This run uses the IHP SG13G2 PDK with a modified .lib file. The gates' delay, capacitance and power values were changed, so the results differ from those of the original IHP SG13G2. The other PDK files (.lef, .gds, wire RC) are unchanged.

--- src/rtl/voice_pkg.sv ---
// voice_pkg: types and constants shared by the voice allocator and its
// per-voice occupancy trackers.
//   ctrl_state_e  : allocator control FSM (ACCEPT / LOAD / REST)
//   voice_state_e : per-voice occupancy (FREE / GUARDED / BUSY)
//   REST_NOTE     : note code that means "rest" rather than "play"
package voice_pkg;

  typedef enum logic [1:0] {
    ST_ACCEPT = 2'd0,
    ST_LOAD   = 2'd1,
    ST_REST   = 2'd2
  } ctrl_state_e;

  typedef enum logic [1:0] {
    V_FREE    = 2'd0,
    V_GUARDED = 2'd1,
    V_BUSY    = 2'd2
  } voice_state_e;

  localparam int REST_NOTE = 0;

endpackage

--- src/rtl/voice_slot.sv ---
// voice_slot: occupancy tracker for one note player.
// A load moves the voice from FREE to GUARDED for GUARD cycles. During that
// window done is ignored, because the player's done_with_note level is still
// reporting the previous note. After the window the voice is BUSY, and it
// returns to FREE on done.
// Ports:
//   clk, reset_n : clock, asynchronous active-low reset
//   load         : one-cycle load strobe for this voice
//   done         : level from the player's done_with_note
//   is_free      : registered, 1 when the voice can take a new note
module voice_slot
  import voice_pkg::*;
#(
  parameter int GUARD = 2
) (
  input  logic clk,
  input  logic reset_n,
  input  logic load,
  input  logic done,
  output logic is_free
);

  localparam int GW = (GUARD < 1) ? 1 : $clog2(GUARD + 1);

  voice_state_e   state_q, state_d;
  logic [GW-1:0]  guard_q, guard_d;

  always_comb begin
    state_d = state_q;
    guard_d = guard_q;
    case (state_q)
      V_FREE: begin
        if (load) begin
          if (GUARD == 0) begin
            state_d = V_BUSY;
          end else begin
            state_d = V_GUARDED;
            guard_d = GW'(GUARD);
          end
        end
      end
      V_GUARDED: begin
        // The last guarded cycle is the one in which the counter shows 1.
        if (guard_q <= GW'(1)) begin
          state_d = V_BUSY;
          guard_d = '0;
        end else begin
          guard_d = guard_q - GW'(1);
        end
      end
      V_BUSY: begin
        if (done) state_d = V_FREE;
      end
      default: begin
        state_d = V_FREE;
        guard_d = '0;
      end
    endcase
  end

  always_ff @(posedge clk or negedge reset_n) begin
    if (!reset_n) begin
      state_q <= V_FREE;
      guard_q <= '0;
    end else begin
      state_q <= state_d;
      guard_q <= guard_d;
    end
  end

  assign is_free = (state_q == V_FREE);

endmodule

--- src/rtl/voice_allocator.sv ---
// voice_allocator: assigns incoming note requests to the lowest-index free
// note player, and implements rests as beat-counted stalls.
// Ports:
//   clk, reset_n               : clock, asynchronous active-low reset
//   play                       : 1 = run, 0 = pause
//   beat                       : one-cycle beat pulse
//   req_valid/req_ready        : request handshake from the song reader
//   req_note, req_duration     : request payload (note 0 = rest)
//   voice_done[NUM_VOICES]     : done levels from the players
//   load_voice[NUM_VOICES]     : one-hot, one-cycle load strobe
//   load_note, load_duration   : payload for the strobed player
//   active_mask, active_count  : occupied voices and their popcount
//   all_idle                   : nothing playing, no rest, ready to accept
module voice_allocator
  import voice_pkg::*;
#(
  parameter int NUM_VOICES = 3,
  parameter int NOTE_W     = 6,
  parameter int DUR_W      = 6,
  parameter int GUARD      = 2
) (
  input  logic                              clk,
  input  logic                              reset_n,
  input  logic                              play,
  input  logic                              beat,
  input  logic                              req_valid,
  input  logic [NOTE_W-1:0]                 req_note,
  input  logic [DUR_W-1:0]                  req_duration,
  output logic                              req_ready,
  input  logic [NUM_VOICES-1:0]             voice_done,
  output logic [NUM_VOICES-1:0]             load_voice,
  output logic [NOTE_W-1:0]                 load_note,
  output logic [DUR_W-1:0]                  load_duration,
  output logic [NUM_VOICES-1:0]             active_mask,
  output logic [$clog2(NUM_VOICES+1)-1:0]   active_count,
  output logic                              all_idle
);

  localparam int CNT_W = $clog2(NUM_VOICES + 1);

  ctrl_state_e             state_q, state_d;
  logic [NOTE_W-1:0]       note_q, note_d;
  logic [DUR_W-1:0]        dur_q, dur_d;
  logic [NUM_VOICES-1:0]   sel_q, sel_d;
  logic [DUR_W-1:0]        rest_q, rest_d;

  logic [NUM_VOICES-1:0]   free_vec;
  logic [NUM_VOICES-1:0]   lowest_free;
  logic                    any_free;
  logic                    is_rest;

  // Per-voice occupancy trackers.
  for (genvar gi = 0; gi < NUM_VOICES; gi++) begin : g_slot
    voice_slot #(.GUARD(GUARD)) u_slot (
      .clk     (clk),
      .reset_n (reset_n),
      .load    (load_voice[gi]),
      .done    (voice_done[gi]),
      .is_free (free_vec[gi])
    );
  end

  // Lowest-index free voice as a one-hot vector.
  always_comb begin
    logic found;
    lowest_free = '0;
    found       = 1'b0;
    for (int i = 0; i < NUM_VOICES; i++) begin
      if (free_vec[i] && !found) begin
        lowest_free[i] = 1'b1;
        found          = 1'b1;
      end
    end
  end

  assign any_free = |free_vec;
  assign is_rest  = (req_note == NOTE_W'(REST_NOTE));

  always_comb begin
    state_d    = state_q;
    note_d     = note_q;
    dur_d      = dur_q;
    sel_d      = sel_q;
    rest_d     = rest_q;
    req_ready  = 1'b0;
    load_voice = '0;
    case (state_q)
      ST_ACCEPT: begin
        // Gated with reset_n so that no request is taken while reset is held.
        req_ready = reset_n & play & (is_rest | any_free);
        if (req_valid && req_ready) begin
          if (!is_rest) begin
            note_d  = req_note;
            dur_d   = req_duration;
            sel_d   = lowest_free;
            state_d = ST_LOAD;
          end else if (req_duration != '0) begin
            rest_d  = req_duration;
            state_d = ST_REST;
          end
        end
      end
      ST_LOAD: begin
        // Completes even while paused.
        load_voice = sel_q;
        state_d    = ST_ACCEPT;
      end
      ST_REST: begin
        if (rest_q == '0) begin
          state_d = ST_ACCEPT;
        end else if (beat && play) begin
          rest_d = rest_q - DUR_W'(1);
          if (rest_q == DUR_W'(1)) state_d = ST_ACCEPT;
        end
      end
      default: state_d = ST_ACCEPT;
    endcase
  end

  always_ff @(posedge clk or negedge reset_n) begin
    if (!reset_n) begin
      state_q <= ST_ACCEPT;
      note_q  <= '0;
      dur_q   <= '0;
      sel_q   <= '0;
      rest_q  <= '0;
    end else begin
      state_q <= state_d;
      note_q  <= note_d;
      dur_q   <= dur_d;
      sel_q   <= sel_d;
      rest_q  <= rest_d;
    end
  end

  // Status outputs come from registered state only.
  always_comb begin
    active_count = '0;
    for (int i = 0; i < NUM_VOICES; i++) begin
      active_count = active_count + CNT_W'(active_mask[i]);
    end
  end

  assign active_mask   = ~free_vec;
  assign all_idle      = (state_q == ST_ACCEPT) && (&free_vec) && (rest_q == '0);
  assign load_note     = note_q;
  assign load_duration = dur_q;

endmodule

--- config.mk ---
export PLATFORM = ihp-sg13g2
export DESIGN_NAME = voice_allocator
export DESIGN_NICKNAME = d
export VERILOG_FILES = /design/src/rtl/voice_pkg.sv /design/src/rtl/voice_slot.sv /design/src/rtl/voice_allocator.sv
export SDC_FILE = /design/constraint.sdc
export NUM_CORES = 1
export LEC_CHECK = 0
export BUFFER_PORTS_ARGS = -buffer_cell sg13g2_buf_2
export CORE_AREA = 20 20 121 99
export CTS_BUF_LIST = sg13g2_buf_8
export CTS_CLUSTER_DIAMETER = 100
export DETAILED_ROUTE_END_ITERATION = 7
export DIE_AREA = 0 0 141 119
export LIB_FILES = /design/modified/sg13g2_stdcell_typ_1p20V_25C.lib
export PLACE_DENSITY_LB_ADDON = 0.08
export REMOVE_ABC_BUFFERS = 1
export SYNTH_ARGS = -nofsm -noshare
export SYNTH_HDL_FRONTEND = slang
export SYNTH_HIERARCHICAL = 1
export SYNTH_SLANG_ARGS = --single-unit
--- constraint.sdc ---
create_clock -name clk -period 1.55 [get_ports clk]
set_input_delay 0 -clock clk [delete_from_list [all_inputs] [get_ports clk]]
set_output_delay 0 -clock clk [all_outputs]
set_load 0.005 [all_outputs]
--- ihp-sg13g2_excerpts/config.mk ---
# Some lines of ihp-sg13g2/config.mk
# The design's config.mk overrides what is set with ?=.
export DONT_USE_CELLS += \
sg13g2_lgcp_1 \
sg13g2_sighold \
sg13g2_slgcp_1 \
sg13g2_dfrbp_2
export MIN_ROUTING_LAYER    ?= Metal2
export MAX_ROUTING_LAYER    ?= Metal5
--- ihp-sg13g2_excerpts/tech.lef ---
# Some lines of ihp-sg13g2/lef/sg13g2_tech.lef
LAYER Metal1
  TYPE ROUTING ;
  DIRECTION HORIZONTAL ;
  PITCH 0.42 ;
  WIDTH 0.16 ;
END Metal1
LAYER Metal2
  TYPE ROUTING ;
  DIRECTION VERTICAL ;
  PITCH 0.48 ;
  WIDTH 0.20 ;
END Metal2
LAYER Metal3
  TYPE ROUTING ;
  DIRECTION HORIZONTAL ;
  PITCH 0.42 ;
  WIDTH 0.20 ;
END Metal3
LAYER Metal4
  TYPE ROUTING ;
  DIRECTION VERTICAL ;
  PITCH 0.48 ;
  WIDTH 0.20 ;
END Metal4
LAYER Metal5
  TYPE ROUTING ;
  DIRECTION HORIZONTAL ;
  PITCH 0.42 ;
  WIDTH 0.20 ;
END Metal5
# Some lines of ihp-sg13g2/lef/sg13g2_stdcell.lef
SITE CoreSite
  CLASS CORE ;
  SIZE 0.48 BY 3.78 ;
END CoreSite
--- ihp-sg13g2_excerpts/setRC.tcl ---
# Some lines of ihp-sg13g2/setRC.tcl
# kohm/um and pF/um, for estimates until the routed wires are extracted.
set_layer_rc -layer Metal2 -resistance 2.53519E-03 -capacitance 1.69121E-04
set_layer_rc -layer Metal3 -resistance 1.54329E-03 -capacitance 1.82832E-04
set_layer_rc -layer Metal4 -resistance 6.31424E-04 -capacitance 1.66454E-04
set_layer_rc -layer Metal5 -resistance 6.84051E-04 -capacitance 8.57431E-05
set_wire_rc -signal -resistance 2.07259E-03 -capacitance 1.73072E-04
set_wire_rc -clock -resistance 2.48603E-03 -capacitance 1.44812E-04
--- ihp-sg13g2_excerpts/modified/cells.lib ---
/* Modified .lib (not the original IHP SG13G2 values) */
/* An excerpt, not the whole library; the values are the modified ones that the flow read. It holds,
   for a selection of cell families, the type with the most total area after synthesis of the first
   run. It also covers part of the worst setup path after synthesis of the first run. Delay tables
   are given for some arcs of that path, cut to the rows and columns near its slews and loads. Of an
   arc's conditions, only those that set its delay on the path are kept. The other tables are
   samples, cut to their first index points. Other cells, attributes and tables are omitted. */
/* /design/modified/sg13g2_stdcell_typ_1p20V_25C.lib (modified) */
library (sg13g2_stdcell_typ_1p20V_25C) {
  delay_model : table_lookup;
  capacitive_load_unit (1,pf);
  leakage_power_unit : "1pW";
  time_unit : "1ns";
  voltage_unit : "1V";
  nom_voltage : 1.2;
  power_lut_template (POWER_7x7ds1) {
    variable_1 : input_transition_time;
    variable_2 : total_output_net_capacitance;
  }
  lu_table_template (TIMING_DELAY_7x7ds1) {
    variable_1 : input_net_transition;
    variable_2 : total_output_net_capacitance;
  }
  power_lut_template (passive_POWER_7x1ds1) {
    variable_1 : input_transition_time;
  }
  cell (sg13g2_a21oi_1) {
    area : 9.072;
    cell_leakage_power : 100.74;
    pin (Y) {
      direction : "output";
      function : "!((A1*A2)+B1)";
      timing () {
        related_pin : "B1";
        timing_sense : negative_unate;
        timing_type : combinational;
        when : "(A1 * !A2)";
        cell_fall (TIMING_DELAY_7x7ds1) {
          index_1 ("0.0186, 0.0966");
          index_2 ("0.001, 0.0234");
          values ( \
            "0.017141, 0.0572519", \
            "0.0339173, 0.0928027" \
          );
        }
      }
    }
    pin (A1) {
      direction : "input";
      capacitance : 0.00262211;
    }
    pin (A2) {
      direction : "input";
      capacitance : 0.00265306;
    }
    pin (B1) {
      direction : "input";
      capacitance : 0.00250411;
    }
  }
  cell (sg13g2_and2_1) {
    area : 9.072;
    cell_leakage_power : 104.584;
    pin (X) {
      direction : "output";
      function : "(A*B)";
    }
    pin (A) {
      direction : "input";
      capacitance : 0.00177979;
    }
    pin (B) {
      direction : "input";
      capacitance : 0.00177528;
    }
  }
  cell (sg13g2_and3_1) {
    area : 12.7008;
    pin (X) {
      direction : "output";
      function : "(A*B*C)";
      timing () {
        related_pin : "B";
        timing_sense : positive_unate;
        timing_type : combinational;
        cell_rise (TIMING_DELAY_7x7ds1) {
          index_1 ("0.0186, 0.0966, 0.174");
          index_2 ("0.001, 0.0234");
          values ( \
            "0.0961317, 0.169335", \
            "0.125888, 0.19979", \
            "0.147979, 0.223497" \
          );
        }
      }
    }
    pin (A) {
      direction : "input";
      capacitance : 0.001775;
    }
    pin (B) {
      direction : "input";
      capacitance : 0.00176009;
    }
    pin (C) {
      direction : "input";
      capacitance : 0.00176574;
    }
  }
  cell (sg13g2_buf_2) {
    area : 9.072;
    pin (X) {
      direction : "output";
      function : "A";
      timing () {
        related_pin : "A";
        timing_sense : positive_unate;
        timing_type : combinational;
        cell_rise (TIMING_DELAY_7x7ds1) {
          index_1 ("0.0186, 0.0966, 0.174");
          index_2 ("0.001, 0.0468");
          values ( \
            "0.0560683, 0.126202", \
            "0.0935084, 0.164723", \
            "0.117733, 0.190429" \
          );
        }
      }
    }
    pin (A) {
      direction : "input";
      capacitance : 0.00204302;
    }
  }
  cell (sg13g2_buf_8) {
    area : 23.5872;
    cell_leakage_power : 852.009;
    pin (X) {
      direction : "output";
      function : "A";
    }
    pin (A) {
      direction : "input";
      capacitance : 0.00668131;
    }
  }
  cell (sg13g2_dfrbpq_1) {
    area : 48.9888;
    cell_leakage_power : 714.722;
    pin (Q) {
      direction : "output";
      function : "IQ";
      timing () {
        related_pin : "CLK";
        timing_sense : non_unate;
        timing_type : rising_edge;
        cell_fall (TIMING_DELAY_7x7ds1) {
          index_1 ("0.0186, 0.0966");
          index_2 ("0.001, 0.0234");
          values ( \
            "0.132685, 0.179841", \
            "0.165029, 0.212294" \
          );
        }
      }
    }
    pin (CLK) {
      direction : "input";
      capacitance : 0.00282507;
      internal_power () {
        rise_power (passive_POWER_7x1ds1) {
          index_1 ("0.0186, 0.0966");
          values ( \
            "0.0213203, 0.0205748" \
          );
        }
      }
    }
    pin (D) {
      direction : "input";
      capacitance : 0.00144801;
    }
    pin (RESET_B) {
      direction : "input";
      capacitance : 0.00518839;
    }
    ff (IQ,IQN) {
      clear : "RESET_B'";
      clocked_on : "CLK";
      next_state : "D";
    }
  }
  cell (sg13g2_inv_1) {
    area : 5.4432;
    cell_leakage_power : 98.285;
    pin (Y) {
      direction : "output";
      function : "!(A)";
      timing () {
        related_pin : "A";
        timing_sense : negative_unate;
        timing_type : combinational;
        cell_rise (TIMING_DELAY_7x7ds1) {
          index_1 ("0.0186, 0.0966");
          index_2 ("0.001, 0.0234");
          values ( \
            "0.0166574, 0.0687665", \
            "0.0322651, 0.103177" \
          );
        }
      }
    }
    pin (A) {
      direction : "input";
      capacitance : 0.0026954;
    }
  }
  cell (sg13g2_mux2_1) {
    area : 18.144;
    cell_leakage_power : 204.461;
    pin (X) {
      direction : "output";
      function : "(!S*A0)+(S*A1)";
      timing () {
        related_pin : "A0";
        timing_sense : positive_unate;
        timing_type : combinational;
        cell_rise (TIMING_DELAY_7x7ds1) {
          index_1 ("0.0186, 0.0966, 0.174");
          index_2 ("0.001, 0.0234");
          values ( \
            "0.0637652, 0.120764", \
            "0.0924288, 0.149696", \
            "0.111934, 0.169922" \
          );
        }
      }
      internal_power () {
        related_pin : "S";
        rise_power (POWER_7x7ds1) {
          index_1 ("0.0186, 0.0966");
          index_2 ("0.001, 0.0234");
          values ( \
            "0.0145228, 0.0151318", \
            "0.0143767, 0.0149548" \
          );
        }
      }
    }
    pin (A0) {
      direction : "input";
      capacitance : 0.00208541;
    }
    pin (A1) {
      direction : "input";
      capacitance : 0.00216346;
    }
    pin (S) {
      direction : "input";
      capacitance : 0.00378773;
    }
  }
  cell (sg13g2_nand2b_1) {
    area : 9.072;
    cell_leakage_power : 155.628;
    pin (Y) {
      direction : "output";
      function : "!(!A_N*B)";
      timing () {
        related_pin : "A_N";
        timing_sense : positive_unate;
        timing_type : combinational;
        cell_rise (TIMING_DELAY_7x7ds1) {
          index_1 ("0.0186, 0.0966, 0.174");
          index_2 ("0.001, 0.0234, 0.039");
          values ( \
            "0.0416719, 0.0940504, 0.128867", \
            "0.0683529, 0.121188, 0.156154", \
            "0.08518, 0.138498, 0.17341" \
          );
        }
      }
    }
    pin (A_N) {
      direction : "input";
      capacitance : 0.00163679;
    }
    pin (B) {
      direction : "input";
      capacitance : 0.00220852;
    }
  }
  cell (sg13g2_nor2_1) {
    area : 7.2576;
    cell_leakage_power : 87.0697;
    pin (Y) {
      direction : "output";
      function : "!(A+B)";
      timing () {
        related_pin : "B";
        timing_sense : negative_unate;
        timing_type : combinational;
        cell_rise (TIMING_DELAY_7x7ds1) {
          index_1 ("0.0186, 0.0966, 0.174");
          index_2 ("0.001, 0.0234");
          values ( \
            "0.034026, 0.161169", \
            "0.0559856, 0.19506", \
            "0.0678472, 0.226991" \
          );
        }
      }
    }
    pin (A) {
      direction : "input";
      capacitance : 0.00215888;
    }
    pin (B) {
      direction : "input";
      capacitance : 0.00207253;
    }
  }
  cell (sg13g2_o21ai_1) {
    area : 9.072;
    cell_leakage_power : 202.624;
    pin (Y) {
      direction : "output";
      function : "!((A1+A2)*B1)";
      timing () {
        related_pin : "A1";
        timing_sense : negative_unate;
        timing_type : combinational;
        cell_rise (TIMING_DELAY_7x7ds1) {
          index_1 ("0.0186, 0.0966");
          index_2 ("0.001, 0.0234");
          values ( \
            "0.0855571, 0.286243", \
            "0.122046, 0.327721" \
          );
        }
      }
      internal_power () {
        related_pin : "B1";
        rise_power (POWER_7x7ds1) {
          index_1 ("0.0186, 0.0966");
          index_2 ("0.001, 0.0234, 0.039");
          values ( \
            "0.00352133, 0.00458916, 0.00457331", \
            "0.00320243, 0.0040984, 0.00417943" \
          );
        }
      }
    }
    pin (A1) {
      direction : "input";
      capacitance : 0.00262981;
    }
    pin (A2) {
      direction : "input";
      capacitance : 0.00260567;
    }
    pin (B1) {
      direction : "input";
      capacitance : 0.00250351;
    }
  }
  cell (sg13g2_or3_1) {
    area : 12.7008;
    cell_leakage_power : 99.9769;
    pin (X) {
      direction : "output";
      function : "(A+B+C)";
      timing () {
        related_pin : "C";
        timing_sense : positive_unate;
        timing_type : combinational;
        cell_rise (TIMING_DELAY_7x7ds1) {
          index_1 ("0.174, 0.3294");
          index_2 ("0.001, 0.0234");
          values ( \
            "0.138504, 0.22035", \
            "0.176977, 0.263027" \
          );
        }
      }
    }
    pin (A) {
      direction : "input";
      capacitance : 0.00246452;
    }
    pin (B) {
      direction : "input";
      capacitance : 0.00240125;
    }
    pin (C) {
      direction : "input";
      capacitance : 0.00228293;
    }
  }
  cell (sg13g2_xnor2_1) {
    area : 14.5152;
    cell_leakage_power : 280.464;
    pin (Y) {
      direction : "output";
      function : "!(A^B)";
      timing () {
        related_pin : "A";
        timing_sense : non_unate;
        timing_type : combinational;
        cell_rise (TIMING_DELAY_7x7ds1) {
          index_1 ("0.0186, 0.0966, 0.174");
          index_2 ("0.001, 0.0234");
          values ( \
            "0.0614676, 0.210649", \
            "0.0925897, 0.246999", \
            "0.111923, 0.278395" \
          );
        }
      }
    }
    pin (A) {
      direction : "input";
      capacitance : 0.004385;
    }
    pin (B) {
      direction : "input";
      capacitance : 0.00396888;
    }
  }
}
# results with the modified .lib
## Use of the excerpt's cells after synthesis of the first run

Instances and area:

| cell type | number | area of all instances (sq um) |
|---|---|---|
| dfrbpq_1 | 35 | 1714.6 |
| mux2_1 | 12 | 217.7 |
| o21ai_1 | 19 | 172.4 |
| nand2b_1 | 14 | 127.0 |
| buf_8 | 4 | 94.3 |
| a21oi_1 | 10 | 90.7 |
| inv_1 | 14 | 76.2 |
| nor2_1 | 10 | 72.6 |
| xnor2_1 | 2 | 29.0 |
| and2_1 | 3 | 27.2 |
| and3_1 | 2 | 25.4 |
| or3_1 | 1 | 12.7 |
| buf_2 | 1 | 9.1 |
| other types (14) | 65 | 702.0 |
| all cells | 192 | 3371.0 |

## Worst setup path after synthesis of the first run, arc by arc

No wires, ideal clock.

- Path kind: register to register
- Clock arrival at the launching flip-flop: 0.0000 ns

Arcs:

| cell type | timing arc | edges | input slew (ns) | output load (pF) | cell delay (ns) |
|---|---|---|---|---|---|
| dfrbpq_1 | CLK -> Q | rise -> fall | 0.0000 | 0.0202 | 0.1653 |
| nor2_1 | B -> Y | fall -> rise | 0.0597 | 0.0209 | 0.1640 |
| or3_1 | C -> X | rise -> rise | 0.1813 | 0.0048 | 0.1543 |
| a21oi_1 | B1 -> Y | rise -> fall | 0.0436 | 0.0047 | 0.0302 |
| o21ai_1 | A1 -> Y | fall -> rise | 0.0445 | 0.0021 | 0.1074 |
| buf_2 | A -> X | rise -> rise | 0.0769 | 0.0169 | 0.1087 |
| and3_1 | B -> X | rise -> rise | 0.0478 | 0.0068 | 0.1263 |
| buf_8 | A -> X | rise -> rise | 0.0457 | 0.0134 | 0.0739 |
| a22oi_1 | A1 -> Y | rise -> fall | 0.0216 | 0.0015 | 0.0367 |

- Arrival time: 0.9667 ns
- Required time: 1.4448 ns
- Path slack: 0.4781 ns

# results with the modified .lib
==> results of run 1 <==
[worst max-delay path, delay by kind of cell (launching register included)]
kind               cells  cell delay, ns
DFF                    1            0.18
and+or+nand+nor        3            0.58
AOI/OAI and AO/OA      3            0.46
[placed cells by master, fill, tap and decap left out, types with 2 or more instances in the layout]
cell	count
buf_2	41
buf_8	9
nand2b_1	14
a22oi_1	5
nand4_1	6
nor3_1	3
nand3b_1	6
and3_1	2
and2_1	3
nor4_2	2
o21ai_1	19
mux2_1	12
a21oi_1	10
inv_1	19
inv_4	3
nand2_1	11
a21o_1	6
nor4_1	3
nor2_1	10
nand3_1	14
dfrbpq_1	35
buf_1	11
xnor2_1	2
[per-layer routing]
| metal | routed length (um) | up-vias | global-route usage, % |
|---|---|---|---|
| Metal2 | 3440 | 722 | 14.6 |
| Metal1 | - | 817 | - |
| Metal4 | 61 | 0 | 0 |
| Metal3 | 3170 | 18 | 9.23 |
| Metal5 | 0 | - | 0 |
[cell type report]
class / count / area (um2)
multi-input combinational: 132 / 1400
sequential: 35 / 1710
fill: 446 / 3710
inverter: 17 / 109
timing repair buffer: 52 / 452
clock inverter: 5 / 27.2
clock buffer: 9 / 212
[registers in the layout, summed over array words and instances, names as in the netlist]
| signal | cells |
|---|---|
| load_duration | 6 |
| rest_q | 6 |
| load_note | 6 |
| g_slot.u_slot/state_q | 6 |
| sel_q | 3 |
| state_q | 2 |
| g_slot.u_slot/guard_q | 6 |
[power groups by stage]
stage	Combinational, mW	Clock [mW]	Sequential, mW
2_1_floorplan	0.236	0	2.81
3_3_place_gp	0.382	0	2.81
3_5_place_dp	0.392	0	2.82
4_1_cts	0.393	0.727	2.81
5_1_grt	0.422	0.763	2.82
6_report	0.386	0.711	2.81
[logic make-up after synthesis]
group	count (synthesis)	share of synthesized area, %
flip-flops	35	50.9
multiplexers	13	7.05
XOR/XNOR	2	0.861
AND/OR/NAND/NOR	77	22.0
buffers and inverters	25	7.59
AO/OA/AOI/OAI	40	11.7
[worst max-delay path by stage]
| stage | end | slack, ns |
|---|---|---|
| after floorplan | sel_q[2] | 0.38 |
| after global placement | rest_q[1] | 0.31 |
| after detailed placement | rest_q[4] | 0.23 |
| after CTS | rest_q[4] | 0.22 |
| after global routing | rest_q[3] | 0.09 |
| final | rest_q[4] | 0.22 |
==> run metrics, run 1 <==
CTS HTree Levels 3; dominant cells by area after synthesis dfrbpq_1 51%, mux2_1 6.5%, o21ai_1 5.1%; register bit count reported by yosys 35; die width 141 um; share of post-route cells with drive strength above 1 22.4%; worst hold path endpoint load_duration[1]; hpwl dp 5.23 mm; max-cap violation count 0; initial core utilization 44.2%; max-fanout violation count 0; drt pass-1 iters 4; clk buf depth 2; Main synth FF type dfrbpq_1; crit-path max FO 8; diode count 0; CTS tree done; power per cell area roughly 1000 mW/mm2; Final period util 85.9%; post-synth cell types 27; Synth warnings 6; Post-CTS Setup Bufs 0; Setup crit start g_slot[1].u_slot/state_q[0]; Mapped Cells 192; RSZ-0062 raised after global routing false; endpoint class of the critical path flip-flop; cell area after synthesis 0.00337 mm2; Iteration-0 DRC Markers 68; gr usage total 5.79%; setup slack after layout roughly 0.22 ns; clock skew around 0.0027 ns; most common cell in the netlist dfrbpq_1; Post-Layout Cell Count 250; combinational power share approximately a tenth; post-route ant nets 0; Pins Over Slew Limit 0; share of the synthesized area in the top cell type slightly above 50%; final setup fails 0; CP Data Required Time 1.61 ns; Hold Crit Class in -> reg; worst reg2reg path depth 6; leakage between 200 and 250 nW; R2R Setup Slk between 0.2 and 0.25 ns; Switching Fraction 11.3%; WHS approximately 0.018 ns; Overflow after GRT 0; Post-Layout Inst Area 0.00392 mm2; Slew headroom approximately 85%; total core area 0.00762 mm2; Port Buffers 41; r2r startpoint g_slot[1].u_slot/state_q[0]; CTS buffer count 9; Clock Sinks 35; Core Util, Final between 50 and 60%; FF-to-FF End rest_q[4]; number of well taps 0; worst setup path class reg -> reg; clk root buf buf_8; synthesis-to-layout area growth 16.1%; register area share after synthesis between 50% and 60%; dpl cell area 0.00368 mm2; Setup Slack @ Placement 0.227 ns; Reg power frac a little under three quarters; P_int about 3.5 mW; most frequent cells after synthesis 35 x dfrbpq_1, 19 x o21ai_1, 14 x inv_1, 14 x nand2b_1, 14 x nand3_1; first-pass GRT wire length 10.5 mm; largest net degree at the start of global routing 9; die height 119 um; detail-routed via count per cell 6.23; Worst-path clk slew ~0.030 ns; leading area contributor after synthesis dfrbpq_1; arrival time at the worst endpoint 1.39 ns; Placed Cells 236; Worst Hold Launch req_duration[1]; layout net count 267; # hold bufs at CTS 0; Worst Tran Pin Value 0.384 ns; Hold Path Depth 2; clock network power share 18.2%; vias in the first global route 1615; max frequency 751 MHz; Peak VDD IR 6590 uV; syn_area_per_cell 17.6 um2; placer congestion estimate roughly 0.49; Hold Vio Cnt, Final 0; Routed WL 6.67 mm; initial antenna violation count 0; Row Count 20; status finished clean; Worst Setup Start Kind flip-flop; later-pin clock latency in the skew report 0.16 ns; Top Ports 42; switching power around 0.44 mW; slowest stage delay, CP 0.35 ns; DRC viols 0; die area 0.0168 mm2; cts repair resizes 0; worst-path cell chain nor2_1 -> or3_1 -> a21oi_1 -> o21ai_1 -> and3_1 -> a22oi_1; CP max-delay cell o21ai_1; final setup TNS 0 ns; WL/cell 26.7 um; Power Total 3.90 mW; minimum clock period between 1 and 1.5 ns; vias 1557
Power figures use the tool's default switching activity.
==> run 2, diff against run 1 <==
Settings changed: REMOVE_ABC_BUFFERS 1 to default.
Clock period 1.55 ns to 1.2 ns, I/O delays scaled along.
# results with the modified .lib
==> run 2 against run 1 <==
  * First-iteration DRC count rose by 2.9%
  * Highest routed layer unchanged
  * Cell count rose by 3.6%
  * Via count fell by 2.2%
  * Register-to-register slack got worse by 0.09 ns
  * Total power rose by 29%
==> run metrics, run 2 (synthesized netlist as in run 1, its figures left out) <==
status finished clean; final setup fails 0 (unchanged); endpoint class of the critical path flip-flop; layout net count 276 (+3.4%); Final period util 89.3% (+3.4 points); clk buf depth 2 (unchanged); Reg power frac 71.6% (-0.3 points); dpl cell area 0.00373 mm2 (+1.6%); clock skew 0.00224 ns (-0.000431 ns); clk root buf buf_8; clock network power share 18.2% (about the same); power per cell area 1270 mW/mm2 (+27%); die height 119 um (unchanged); arrival time at the worst endpoint 1.13 ns (-0.26 ns); share of post-route cells with drive strength above 1 22.0% (-0.39 points); Core Util, Final 52.3% (+0.88 points); post-route ant nets 0 (unchanged); drt pass-1 iters 4 (unchanged); DRC viols 0 (unchanged); setup slack after layout 0.128 ns (-0.0899 ns); first-pass GRT wire length 10.4 mm (-1.6%); vias 1523 (-2.2%); Worst Setup Start Kind flip-flop; initial core utilization 44.2% (unchanged); die width 141 um (unchanged); Hold Crit Class in -> reg; Worst Tran Pin Value 0.221 ns (-0.163 ns); Setup Slack @ Placement 0.103 ns (-0.124 ns); vias in the first global route 1643 (+1.7%); largest net degree at the start of global routing 9 (unchanged); Overflow after GRT 0 (unchanged); die area 0.0168 mm2 (unchanged); max frequency 933 MHz (+24%); area used by multi-input combinational logic 0.00140 mm2 (unchanged); CTS tree done; Port Buffers 41 (unchanged); Hold Vio Cnt, Final 0 (unchanged); Global Route Metal4 Usage 0% (unchanged); switching power 0.570 mW (+29%); Synth Net Count around 210; most common cell after layout, fill and taps aside buf_2; initial antenna violation count 0 (unchanged); hpwl dp 5.18 mm (-0.80%); later-pin clock latency in the skew report 0.16 ns (about the same); Row Count 20 (unchanged); GRT Metal2 Usage 12.9% (-1.7 points); crit-path max FO 8 (unchanged); final setup TNS 0 ns (unchanged); number of well taps 0 (unchanged); busiest grt layer Metal2; CTS buffer count 9 (unchanged); diode count 0 (unchanged); combinational power share 10.1% (+0.2 points); Routed WL 6.42 mm (-3.7%); Switching Fraction 11.3% (-0.017 points); Placed Cells 244 (+3.4%); minimum clock period 1.07 ns (-0.260 ns); Post-Layout Cell Count 259 (+3.6%); most frequent cells in the layout 42 x buf_2, 35 x dfrbpq_1, 19 x inv_1, 19 x o21ai_1, 19 x buf_1; gr usage total 5.63% (-0.16 points); synthesis-to-layout area growth 18.1%; CTS HTree Levels 3 (unchanged); detail-routed via count per cell 5.88 (-5.6%); Iteration-0 DRC Markers 70 (+2.9%); fillcell total 454 (+1.8%); Pins Over Slew Limit 0 (unchanged); WL/cell 24.8 um (-7.0%); Peak VDD IR 9550 uV (+45%); max-cap violation count 0 (unchanged); leakage 214 nW (-2.0%); max-fanout violation count 0 (unchanged); Clock Sinks 35 (unchanged); Worst-path clk slew 0.03 ns (about the same); placer congestion estimate 0.516 (+4.3%); grt Metal3 use 9.95% (+0.72 points); P_int 4.48 mW (+29%); Slew headroom 91.2% (+6.5 points); worst setup path class reg -> reg; sequential cell area 0.00171 mm2 (unchanged); Top Ports 42 (unchanged); total core area 0.00762 mm2 (unchanged); RSZ-0062 raised after global routing false; Post-Layout Inst Area 0.00398 mm2 (+1.7%); CP Data Required Time 1.25 ns (-0.36 ns)
run 2: power groups by stage:
stage / logic, mW / clock network, mW / registers [mW]
2_1_floorplan: 0.323 / 0 / 3.62
3_3_place_gp: 0.509 / 0 / 3.63
3_5_place_dp: 0.520 / 0 / 3.64
4_1_cts: 0.522 / 0.942 / 3.62
5_1_grt: 0.571 / 0.976 / 3.63
6_report: 0.512 / 0.920 / 3.62
run 2: path summary, 6_finish.rpt:
kind	start	cells past startpoint	slack [ns]	endpoint
min in group asynchronous	reset_n	2	0.19	g_slot[1].u_slot/state_q[0]
worst max-delay path	g_slot[1].u_slot/state_q[0]	7	0.13	rest_q[2]
worst min register to register	g_slot[2].u_slot/guard_q[1]	2	0.25	g_slot[2].u_slot/state_q[0]
max in group asynchronous	reset_n	4	0.52	g_slot[0].u_slot/guard_q[0]
worst min-delay path	req_note[1]	2	0.02	load_note[1]
worst max register to register	g_slot[1].u_slot/state_q[0]	7	0.13	rest_q[2]
run 2: cell type report:
class | instances | share of cell area, %
clock buffer | 9 | 5.33
sequential | 35 | 43.1
clock inverter | 5 | 0.683
timing repair buffer | 61 | 13.0
multi-input combinational | 132 | 35.2
inverter | 17 | 2.73
run 2: per-layer routing:
metal	part of all wire (%)	wire [um]
Metal5	0	0
Metal4	2.4	151
Metal3	49	3170
Metal2	48	3100
run 2: critical path, cell delays in order (launching register included):
cell	delay, ns
dfrbpq_1	0.19
nor2_1	0.10
or3_1	0.15
a21oi_1	0.04
o21ai_1	0.19
buf_2	0.15
nand4_1	0.09
a22oi_1	0.07
run 2: metrics by stage:
step	power [mW]	hold slack (ns)
final	5.05	0.0186
after global routing	5.18	0.00511
after CTS	5.08	0.00918
after detailed placement	4.16	0.185
after global placement	4.14	0.174
after floorplan	3.95	0.0469
run 2: what timing repair did:
item                                    4_1_cts  5_1_grt
setup buffers                                 0        1
endpoints found under the setup margin        0        5
endpoints found under the hold margin         0        0
resized for setup                             0        1
hold buffers                                  0        0
==> run 3, diff against run 2 <==
Settings changed: PLACE_DENSITY from default to 0.79, PLACE_DENSITY_LB_ADDON 0.08 to default.
# results with the modified .lib
==> run 3 against run 2 <==
  * Combinational power hardly changed
  * Total power shrank 0.15%
  * Critical endpoint is now rest_q[0]
  * Routed wire length shrank 3.3%
  * Maximum frequency decreased by 2.9%
  * Cell count fell by 1.5%
  * Global-route usage decreased by 0.20 points
  * Design area is 0.36% lower
  * Die area unchanged
  * Register-to-register slack worse by 0.03 ns
  * Sequential share of layout area increased by 0.16 points
  * Sequential cell count unchanged
  * Critical path depth did not move
  * Largest power group unchanged
==> run metrics, run 3 (synthesized netlist as in run 1, its figures left out) <==
switching power 0.562 mW (-1.4%); drt pass-1 iters 4 (unchanged); clk buf depth 2 (unchanged); final setup fails 0 (unchanged); die width 141 um (unchanged); Clock Sinks 35 (unchanged); Top Ports 42 (unchanged); Hold Crit Class in -> reg; DRC viols 0 (unchanged); Switching Fraction 11.1% (-0.14 points); r2r startpoint g_slot[1].u_slot/state_q[0]; most common cell after layout, fill and taps aside buf_2; status finished clean; number of well taps 0 (unchanged); minimum clock period 1.10 ns (+0.0320 ns); worst reg2reg path depth 7 (unchanged); Post-CTS Setup Bufs 0 (unchanged); fillcell total 446 (-1.8%); Core Util, Final 52.1% (-0.19 points); CTS HTree Levels 3 (unchanged); later-pin clock latency in the skew report 0.16 ns (about the same); initial antenna violation count 0 (unchanged); largest net degree at the start of global routing 9 (unchanged); R2R Setup Slk 0.1 ns (-0.03 ns); CTS tree done; Power Total 5.04 mW (-0.15%); clock skew 0.00205 ns (-0.000188 ns); Setup Slack @ Placement 0.0923 ns (-0.0104 ns); synthesis-to-layout area growth 17.7%; combinational power share 10.2% (about the same); detail-routed via count per cell 5.97 (+1.6%); max frequency 906 MHz (-2.9%); CP Data Required Time 1.26 ns (about the same); worst setup path class reg -> reg; Worst Setup Start Kind flip-flop; placer congestion estimate 0.520 (+0.77%); Worst Hold Launch req_note[1]; P_int 4.48 mW (about the same); final setup TNS 0 ns (unchanged); crit-path max FO 8 (unchanged); endpoint class of the critical path flip-flop; FF-to-FF End rest_q[0]; most frequent cells in the layout 45 x buf_2, 35 x dfrbpq_1, 19 x inv_1, 19 x o21ai_1; die area 0.0168 mm2 (unchanged); Hold Path Depth 2 (unchanged); first-pass GRT wire length 9.86 mm (-4.9%); Pins Over Slew Limit 0 (unchanged); CTS buffer count 9 (unchanged); Worst Tran Pin Value 0.225 ns (+0.00434 ns); total core area 0.00762 mm2 (unchanged); Routed WL 6.21 mm (-3.3%); die height 119 um (unchanged); hpwl dp 4.86 mm (-6.3%); max-cap violation count 0 (unchanged); clock network power share 18.2% (about the same); Reg power frac 71.6% (about the same); RSZ-0062 raised after global routing false; clk root buf buf_8; Post-Layout Cell Count 255 (-1.5%); post-route ant nets 0 (unchanged); arrival time at the worst endpoint 1.17 ns (+0.04 ns); gr usage total 5.43% (-0.20 points); Overflow after GRT 0 (unchanged); max-fanout violation count 0 (unchanged); Hold Vio Cnt, Final 0 (unchanged); setup slack after layout 0.0963 ns (-0.0320 ns); layout net count 272 (-1.4%); Worst-path clk slew 0.03 ns (about the same); power per cell area 1270 mW/mm2 (+0.22%); Slew headroom 91.0% (-0.17 points); initial core utilization 44.2% (unchanged); WL/cell 24.3 um (-1.8%); Peak VDD IR 9170 uV (-4.0%); vias 1523 (unchanged); diode count 0 (unchanged); vias in the first global route 1600 (-2.6%); share of post-route cells with drive strength above 1 23.5% (+1.5 points); Port Buffers 41 (unchanged); worst hold path endpoint load_note[1]; Synth Net Count 212 (unchanged); Placed Cells 240 (-1.6%); leakage 217 nW (+1.2%); Row Count 20 (unchanged); Final period util 92.0% (+2.7 points); Iteration-0 DRC Markers 59 (-16%)
==> run 3: power groups by stage <==
stage               clock network, mW  logic [mW]  registers (mW)
floorplan                           0       0.323            3.62
global placement                    0       0.510            3.63
detailed placement                  0       0.518            3.63
CTS                             0.937       0.518            3.61
global route                    0.982       0.565            3.63
finish                          0.920       0.513            3.61
==> run 3: critical path, stage by stage, from the launching register on <==
cell and delay [ns]:
dfrbpq_1 0.18, nor2_1 0.12, or3_1 0.16, a21oi_1 0.04
o21ai_1 0.16, buf_2 0.15, nand4_1 0.09, mux2_1 0.10
==> run 3: final cells by class <==
cell class	count	area, um2	share of cell area, %
Inverter	17	109	2.74
Clock inverter	5	27.2	0.686
Multi-Input combinational cell	132	1400	35.3
Timing Repair Buffer	57	504	12.7
Clock buffer	9	212	5.35
Sequential cell	35	1710	43.2
==> run 3: routing by layer <==
metal	GRT usage, %	wire length [um]	up-vias
Metal5	0	0	-
Metal4	0	75	0
Metal3	9.02	2910	24
Metal2	13.2	3230	673
Metal1	-	-	826
==> run 3: how the worst max path moves through the flow <==
stage / start / to
CTS: g_slot[1].u_slot/state_q[0] / rest_q[0]
global route: g_slot[0].u_slot/state_q[0] / rest_q[0]
detailed placement: g_slot[1].u_slot/state_q[0] / rest_q[0]
global placement: g_slot[1].u_slot/state_q[0] / rest_q[0]
finish: g_slot[1].u_slot/state_q[0] / rest_q[0]
floorplan: g_slot[0].u_slot/state_q[1] / rest_q[1]
==> run 3: through the flow <==
step | hold WS (ns) | instance area [um2]
after global routing | 0.00394 | 3970
after detailed placement | 0.175 | 3710
final | 0.0139 | 3970
after floorplan | 0.0469 | 3370
after CTS | 0.00450 | 3950
after global placement | 0.172 | 3710
==> run 3: what timing repair did <==
item	4_1_cts	5_1_grt
hold endpoints to repair	0	1
setup endpoints to repair	0	3
hold buffers	0	1
gates resized for setup	0	1
